--- src/rtl/gb_regbank.sv ---
// Host-accessible register bank on the ghostbus interface: NREG decoded registers
// with per-register RW / RO / W1C modes and a fixed-latency read pipeline.
module gb_regbank #(
    parameter int                   AW       = 24,
    parameter int                   DW       = 32,
    parameter int                   NREG     = 8,
    parameter int                   BASE     = 0,
    parameter int                   RD       = 2,
    parameter logic [NREG-1:0]      RO_MASK  = '0,
    parameter logic [NREG-1:0]      W1C_MASK = '0,
    parameter logic [NREG*DW-1:0]   INIT     = '0
) (
    input  logic                    clk,
    input  logic                    rst_n,
    input  logic [AW-1:0]           gb_addr,
    input  logic [DW-1:0]           gb_wdata,
    input  logic                    gb_wen,
    input  logic                    gb_rstb,
    output logic [DW-1:0]           gb_rdata,
    output logic                    gb_rvalid,
    output logic [NREG*DW-1:0]      reg_out,
    input  logic [NREG*DW-1:0]      reg_in,
    input  logic [NREG*DW-1:0]      status_set,
    output logic [NREG-1:0]         wr_pulse
);

    localparam int IW = (NREG > 1) ? $clog2(NREG) : 1;

    // Offset is taken one bit wider than the address so BASE+NREG never wraps.
    logic [AW:0]    off;
    logic           hit;
    logic [IW-1:0]  idx;
    logic           wr_hit;
    logic           rd_hit;

    assign off    = {1'b0, gb_addr} - (AW+1)'(BASE);
    assign hit    = ({1'b0, gb_addr} >= (AW+1)'(BASE)) && (off < (AW+1)'(NREG));
    assign idx    = off[IW-1:0];
    assign wr_hit = gb_wen & hit;
    assign rd_hit = gb_rstb & hit;

    for (genvar i = 0; i < NREG; i++) begin : g_reg
        if (RO_MASK[i]) begin : g_ro
            assign reg_out[i*DW +: DW] = reg_in[i*DW +: DW];
        end else begin : g_st
            logic          wr_i;
            logic [DW-1:0] val_q;
            logic [DW-1:0] val_d;

            assign wr_i = wr_hit && (idx == IW'(i));

            // For W1C the set request is applied after the clear, so set wins.
            always_comb begin
                val_d = val_q;
                if (W1C_MASK[i]) begin
                    if (wr_i) val_d = val_q & ~gb_wdata;
                    val_d = val_d | status_set[i*DW +: DW];
                end else if (wr_i) begin
                    val_d = gb_wdata;
                end
            end

            always_ff @(posedge clk or negedge rst_n) begin
                if (!rst_n) val_q <= INIT[i*DW +: DW];
                else        val_q <= val_d;
            end

            assign reg_out[i*DW +: DW] = val_q;
        end
    end

    logic [DW-1:0] rd_val;

    always_comb begin
        rd_val = '0;
        for (int i = 0; i < NREG; i++) begin
            if (idx == IW'(i)) rd_val = reg_out[i*DW +: DW];
        end
    end

    logic [NREG-1:0] wr_pulse_q;
    logic [NREG-1:0] wr_pulse_d;

    assign wr_pulse_d = wr_hit ? (NREG'(1) << idx) : '0;

    always_ff @(posedge clk or negedge rst_n) begin
        if (!rst_n) wr_pulse_q <= '0;
        else        wr_pulse_q <= wr_pulse_d;
    end

    assign wr_pulse = wr_pulse_q;

    // Read pipeline: RD stages of {valid, data}; data is zero whenever valid is low.
    logic [RD-1:0] vld_q;
    logic [DW-1:0] dat_q [RD];

    always_ff @(posedge clk or negedge rst_n) begin
        if (!rst_n) begin
            vld_q <= '0;
            for (int s = 0; s < RD; s++) dat_q[s] <= '0;
        end else begin
            vld_q[0] <= rd_hit;
            dat_q[0] <= rd_hit ? rd_val : '0;
            for (int s = 1; s < RD; s++) begin
                vld_q[s] <= vld_q[s-1];
                dat_q[s] <= dat_q[s-1];
            end
        end
    end

    assign gb_rvalid = vld_q[RD-1];
    assign gb_rdata  = vld_q[RD-1] ? dat_q[RD-1] : '0;

    logic unused_ok;
    assign unused_ok = ^{off[AW:IW], reg_in, status_set};

endmodule

--- config.mk ---
export PLATFORM = asap7
export DESIGN_NAME = gb_regbank
export DESIGN_NICKNAME = d
export VERILOG_FILES = /design/src/rtl/gb_regbank.sv
export SDC_FILE = /design/constraint.sdc
export NUM_CORES = 1
export LEC_CHECK = 0
export ABC_AREA = 1
export ABC_CLOCK_PERIOD_IN_PS = 225
export BUFFER_PORTS_ARGS = -buffer_cell BUFx4_ASAP7_75t_R
export CAP_MARGIN = 30
export CORE_AREA = 1.2 1.2 28.2 28.4
export CORNER = BC
export CTS_CLUSTER_DIAMETER = 30
export DETAILED_ROUTE_END_ITERATION = 12
export DIE_AREA = 0 0 29.4 29.6
export PLACE_DENSITY = 0.76
export SLEW_MARGIN = 10
export SYNTH_ARGS = -nofsm -noshare
export SYNTH_HDL_FRONTEND = slang
export SYNTH_SLANG_ARGS = --single-unit
--- constraint.sdc ---
# times in ps, capacitances in fF
create_clock -name clk -period 225 [get_ports clk]
set_clock_uncertainty 20 [all_clocks]
set_input_delay 33.75 -clock clk [delete_from_list [all_inputs] [get_ports clk]]
set_output_delay 33.75 -clock clk [all_outputs]
set_load 0.5 [all_outputs]
### Yosys cells after proc, flatten, opt, wreduce, memory -nomap -nowiden

Cells that the tools add are included.

* register bits after elaboration: 330
* input bits: 572

* order comparisons: 1
* equal/unequal tests: 7
* shifts and indexed selects: 1
* muxes and demuxes: 11
* bitwise gates (word level): 2
* reduce and logical (&&, ||, !) cells: 9

Operators by type and width (number)
* 2-to-1 mux 32 bit: 10
* < comparator 24 x 4 -> 1 bit, second input constant: 1
* == test 3 bit, second input constant: 4
* logical AND 1 bit: 8
* 2-to-1 mux 8 bit: 1
* << shifter 1 x 3 -> 8 bit, first input constant: 1
* == test 3 x 2 -> 1 bit, second input constant: 2
* == test 3 x 1 -> 1 bit, second input constant: 1
* logical NOT 3 bit: 1
* AND 1 bit: 2

### Depth between registers and ports, before layout

* word-level depth: 10
* mapped depth: 10

### Worst setup path after synthesis

Ideal clock, no wire load.

* path type: input-to-reg
* start: input gb_addr[18]
* end: register g_reg[7].g_st.val_q[29]
* setup time: 14.9 ps
* arrival time: 166.9 ps
* data required time: 190.1 ps
* path slack: 23.2 ps
* stages on the path: 10
* buffers on the path: 2
* path through: NOR2x1 NAND2x2 NOR2x2 NAND2x2 NOR2x2 NAND2x2 BUFx12f BUFx12f OAI21x1 NAND2x2

* word-level cells in the longest chain between the ends: 3

RTL lines
* from (decl): line 15 `input logic [AW-1:0] gb_addr,`
* < comparator 24 x 4 -> 1 bit: line 37 `assign hit = ({1'b0, gb_addr} >= (AW+1)'(BASE)) && (off < (AW+1)'(NREG));`
* AND 1 bit: line 39 `assign wr_hit = gb_wen & hit;`
* logical AND 1 bit: line 50 `assign wr_i = wr_hit && (idx == IW'(i));`
* to (signal assigned): line 64 `if (!rst_n) val_q <= INIT[i*DW +: DW];`
* to (signal assigned): line 65 `else val_q <= val_d;`
* to (decl): line 47 `logic [DW-1:0] val_q;`

Every way passes these cells.
A chain may end at the register's enable or synchronous reset.

### Worst setup path after layout

* start: register vld_q[1]
* end: output gb_rdata[26]

* word-level cells in the longest chain between the ends: 1

RTL lines
* from (decl): line 94 `logic [RD-1:0] vld_q;`
* from (signal, indexed assignment): line 105 `vld_q[s] <= vld_q[s-1];`
* 2-to-1 mux 32 bit: line 112 `assign gb_rdata = vld_q[RD-1] ? dat_q[RD-1] : '0;`
* to (decl): line 19 `output logic [DW-1:0] gb_rdata,`

Every way passes these cells.

==> results.json <==
{
  "clkPwrFrac_pct": 51.9,
  "cts_tree": "done",
  "drc": 0,
  "fin_ws_ps": -19.8,
  "clkSinkCount": 330,
  "synthesis.area_um2": 314,
  "regToRegSetupSlack_ps": 69,
  "vias": 22070,
  "reg2reg_to": "dat_q[57]",
  "rsz0062_at_grt": "true",
  "final_area_um2": 389,
  "routedWlPerCell_um": 2.75,
  "synthTopCellsByArea": "DFFASRHQNx1 40%, NAND3x1 15%, OAI21x1 11%",
  "period_minus_slack_ps": 245,
  "synth.avg_cell_area_um2": 0.154,
  "worst_slew_pin_slew_ps": 169,
  "arrival_ps": 191,
  "critical_path_class": "reg2out",
  "grt_max_degree": 47,
  "initial_core_util_pct": 43.2,
  "startpoint": "vld_q[1]",
  "gr-usage-all-layers_pct": 11.6,
  "setup.worst_path.start_class": "flop",
  "drt_iter0_drc": 410,
  "intPower_mw": 2.25,
  "path_max_fanout": 7,
  "port_buffers": 356,
  "cts.path.max_buffers": 3,
  "ioPinCount": 869,
  "cts-root-buf": "BUFx8",
  "cp_data_required_time_ps": 171,
  "yosys.area.top_type_share_pct": 39.8,
  "yosysWarnings": 1,
  "combinationalPowerShare_pct": 13.7,
  "h-tree-depth": 1,
  "swShare_pct": 34.9,
  "first_pass_iters": 4,
  "r2r-start": "g_reg[5].g_st.val_q[25]",
  "grt.overflow.total": 0,
  "hp-start": "gb_wdata[28]",
  "fin_crit_sh_pct": 109,
  "rows": 100,
  "ys_seq_elements": 330,
  "fin_hold_ws_ps": 0.326,
  "die_height_um": 29.6,
  "numCtsBuffers": 20,
  "final_cell_mix": "333 x BUFx4, 330 x DFFASRHQNx1, 330 x TIEHIx1",
  "yosysTopAreaCell": "DFFASRHQNx1",
  "grt_pass1_vias": 20382,
  "drtAntennaViolNets": 0,
  "fillCellCount": 3370,
  "crit_path_end_kind": "output pin",
  "gp_congestion": 0.573,
  "diodes": 0,
  "run_status": "complete, but fails checks",
  "clk_pin_slew_worst_paths_ps": 19,
  "violations": "setup timing",
  "yosysSeqAreaShare_pct": 39.8,
  "ir_drop_mv": 7.91,
  "fmax_mhz": 4080,
  "placed_cells": 2971,
  "r2r_cells": 6,
  "dieArea_um2": 870,
  "min_path_type": "in2reg",
  "drive_above_1_share_pct": 36.9,
  "dp_hpwl_um": 6400,
  "hold_path_end": "g_reg[7].g_st.val_q[28]",
  "slew_headroom_pct": 47.1,
  "p_per_area_nw_per_um2": 8860,
  "viasPerCell": 7.11,
  "pwr-share-seq_pct": 34.3,
  "setup_viol": 33,
  "dpl-instance-area_um2": 371,
  "power.switching_mw": 1.20,
  "stdcell_count": 3106,
  "nets": 3414,
  "die_x_um": 29.4,
  "finalMaxSlewViolations": 0,
  "hold_path_depth": 5,
  "hold_viol_final": 0,
  "leakage_nw": 223,
  "final_core_util_pct": 53.5,
  "finalWirelength_um": 8530,
  "syn2layout_area_growth_pct": 23.9,
  "ys_types": 25,
  "clk_latency_ps": 74,
  "grt_pass1_wl_um": 12600,
  "syn_inst": 2047,
  "maxCapViolations": 0,
  "final_common_cell": "BUFx4",
  "core_area_um2": 728,
  "finalSetupTns_ps": -480
}
==> per-layer routing <==
layer / vias up / wire length (um) / track usage, %
M1: 7629 / - / -
M2: 12513 / 2960 / 28.0
M3: 1703 / 4100 / 23.4
M4: 221 / 1230 / 3.70
M5: 4 / 234 / 1.84
M6: 0 / 2 / 0
M7: - / 0 / 0
==> power by group through the flow <==
stage	clock network, mW	logic [mW]	registers [mW]
3_3_place_gp	0	0.436	1.22
5_1_grt	1.86	0.495	1.18
6_report	1.79	0.474	1.18
3_5_place_dp	0	0.439	1.22
4_1_cts	1.79	0.471	1.19
2_1_floorplan	0	0.283	1.22
==> repair_timing <==
action	4_1_cts	5_1_grt
endpoints found under the hold margin	591	1
gates resized for setup	80	0
cloned	4	0
pin swaps	1	2
setup buffers	1	1
endpoints found under the setup margin	33	34
hold buffers	93	1
==> cells by family after synthesis <==
kind of cell	Yosys count	share of synthesized area (%)
and+or+nand+nor	838	35.0
DFF	330	39.8
AOI/OAI and AO/OA	352	13.2
other	1	0.0139
buffers and inverters	526	11.9
==> layout make-up <==
class,count,area [um2],area share (%)
tie cells,330,14.4,3.71
inverters,342,16.4,4.22
repair buffers,628,64.6,16.6
multi-input cells,1190,153,39.3
clock inverters,8,1.24,0.318
well taps,251,7.32,1.88
flip-flops and latches,330,125,32.1
clock buffers,27,7.17,1.84
==> flip-flops by register name, summed over array words and instances (netlist names) <==
| register | flops |
|---|---|
| vld_q | 2 |
| dat_q | 64 |
| g.g_st.val_q | 256 |
| wr_pulse | 8 |
==> metrics by stage <==
stage	setup WS (ps)	power, mW
4_1_cts	-20.0	3.45
5_1_grt	-27.4	3.53
6_report	-19.8	3.45
3_3_place_gp	-14.4	1.65
3_5_place_dp	-16.2	1.66
2_1_floorplan	23.2	1.50
==> how the worst max path moves through the flow <==
| stage | to | cells past startpoint |
|---|---|---|
| floorplan | g_reg[7].g_st.val_q[29] | 10 |
| global placement | g_reg[6].g_st.val_q[18] | 11 |
| detailed placement | g_reg[5].g_st.val_q[18] | 11 |
| CTS | gb_rdata[26] | 4 |
| global route | gb_rdata[26] | 4 |
| finish | gb_rdata[26] | 4 |
==> cell usage after synthesis (all sizes together) <==
master	number
NAND2	421
INV	342
DFFASRHQN	330
NAND3	289
OAI21	288
BUF	184
NOR2	84
NOR3	34
AO22	32
OA211	32
AND3	4
AND2	3
OR3	2
OR2	1
TIEHI	1
==> worst max-delay path, cell delays in order, from the launching register on <==
cell	delay, ps
DFFASRHQNx1	43
BUFx6f	21
BUFx12f	17
NOR2x2	11
BUFx4f	13
(Power assumes the default switching activity.)
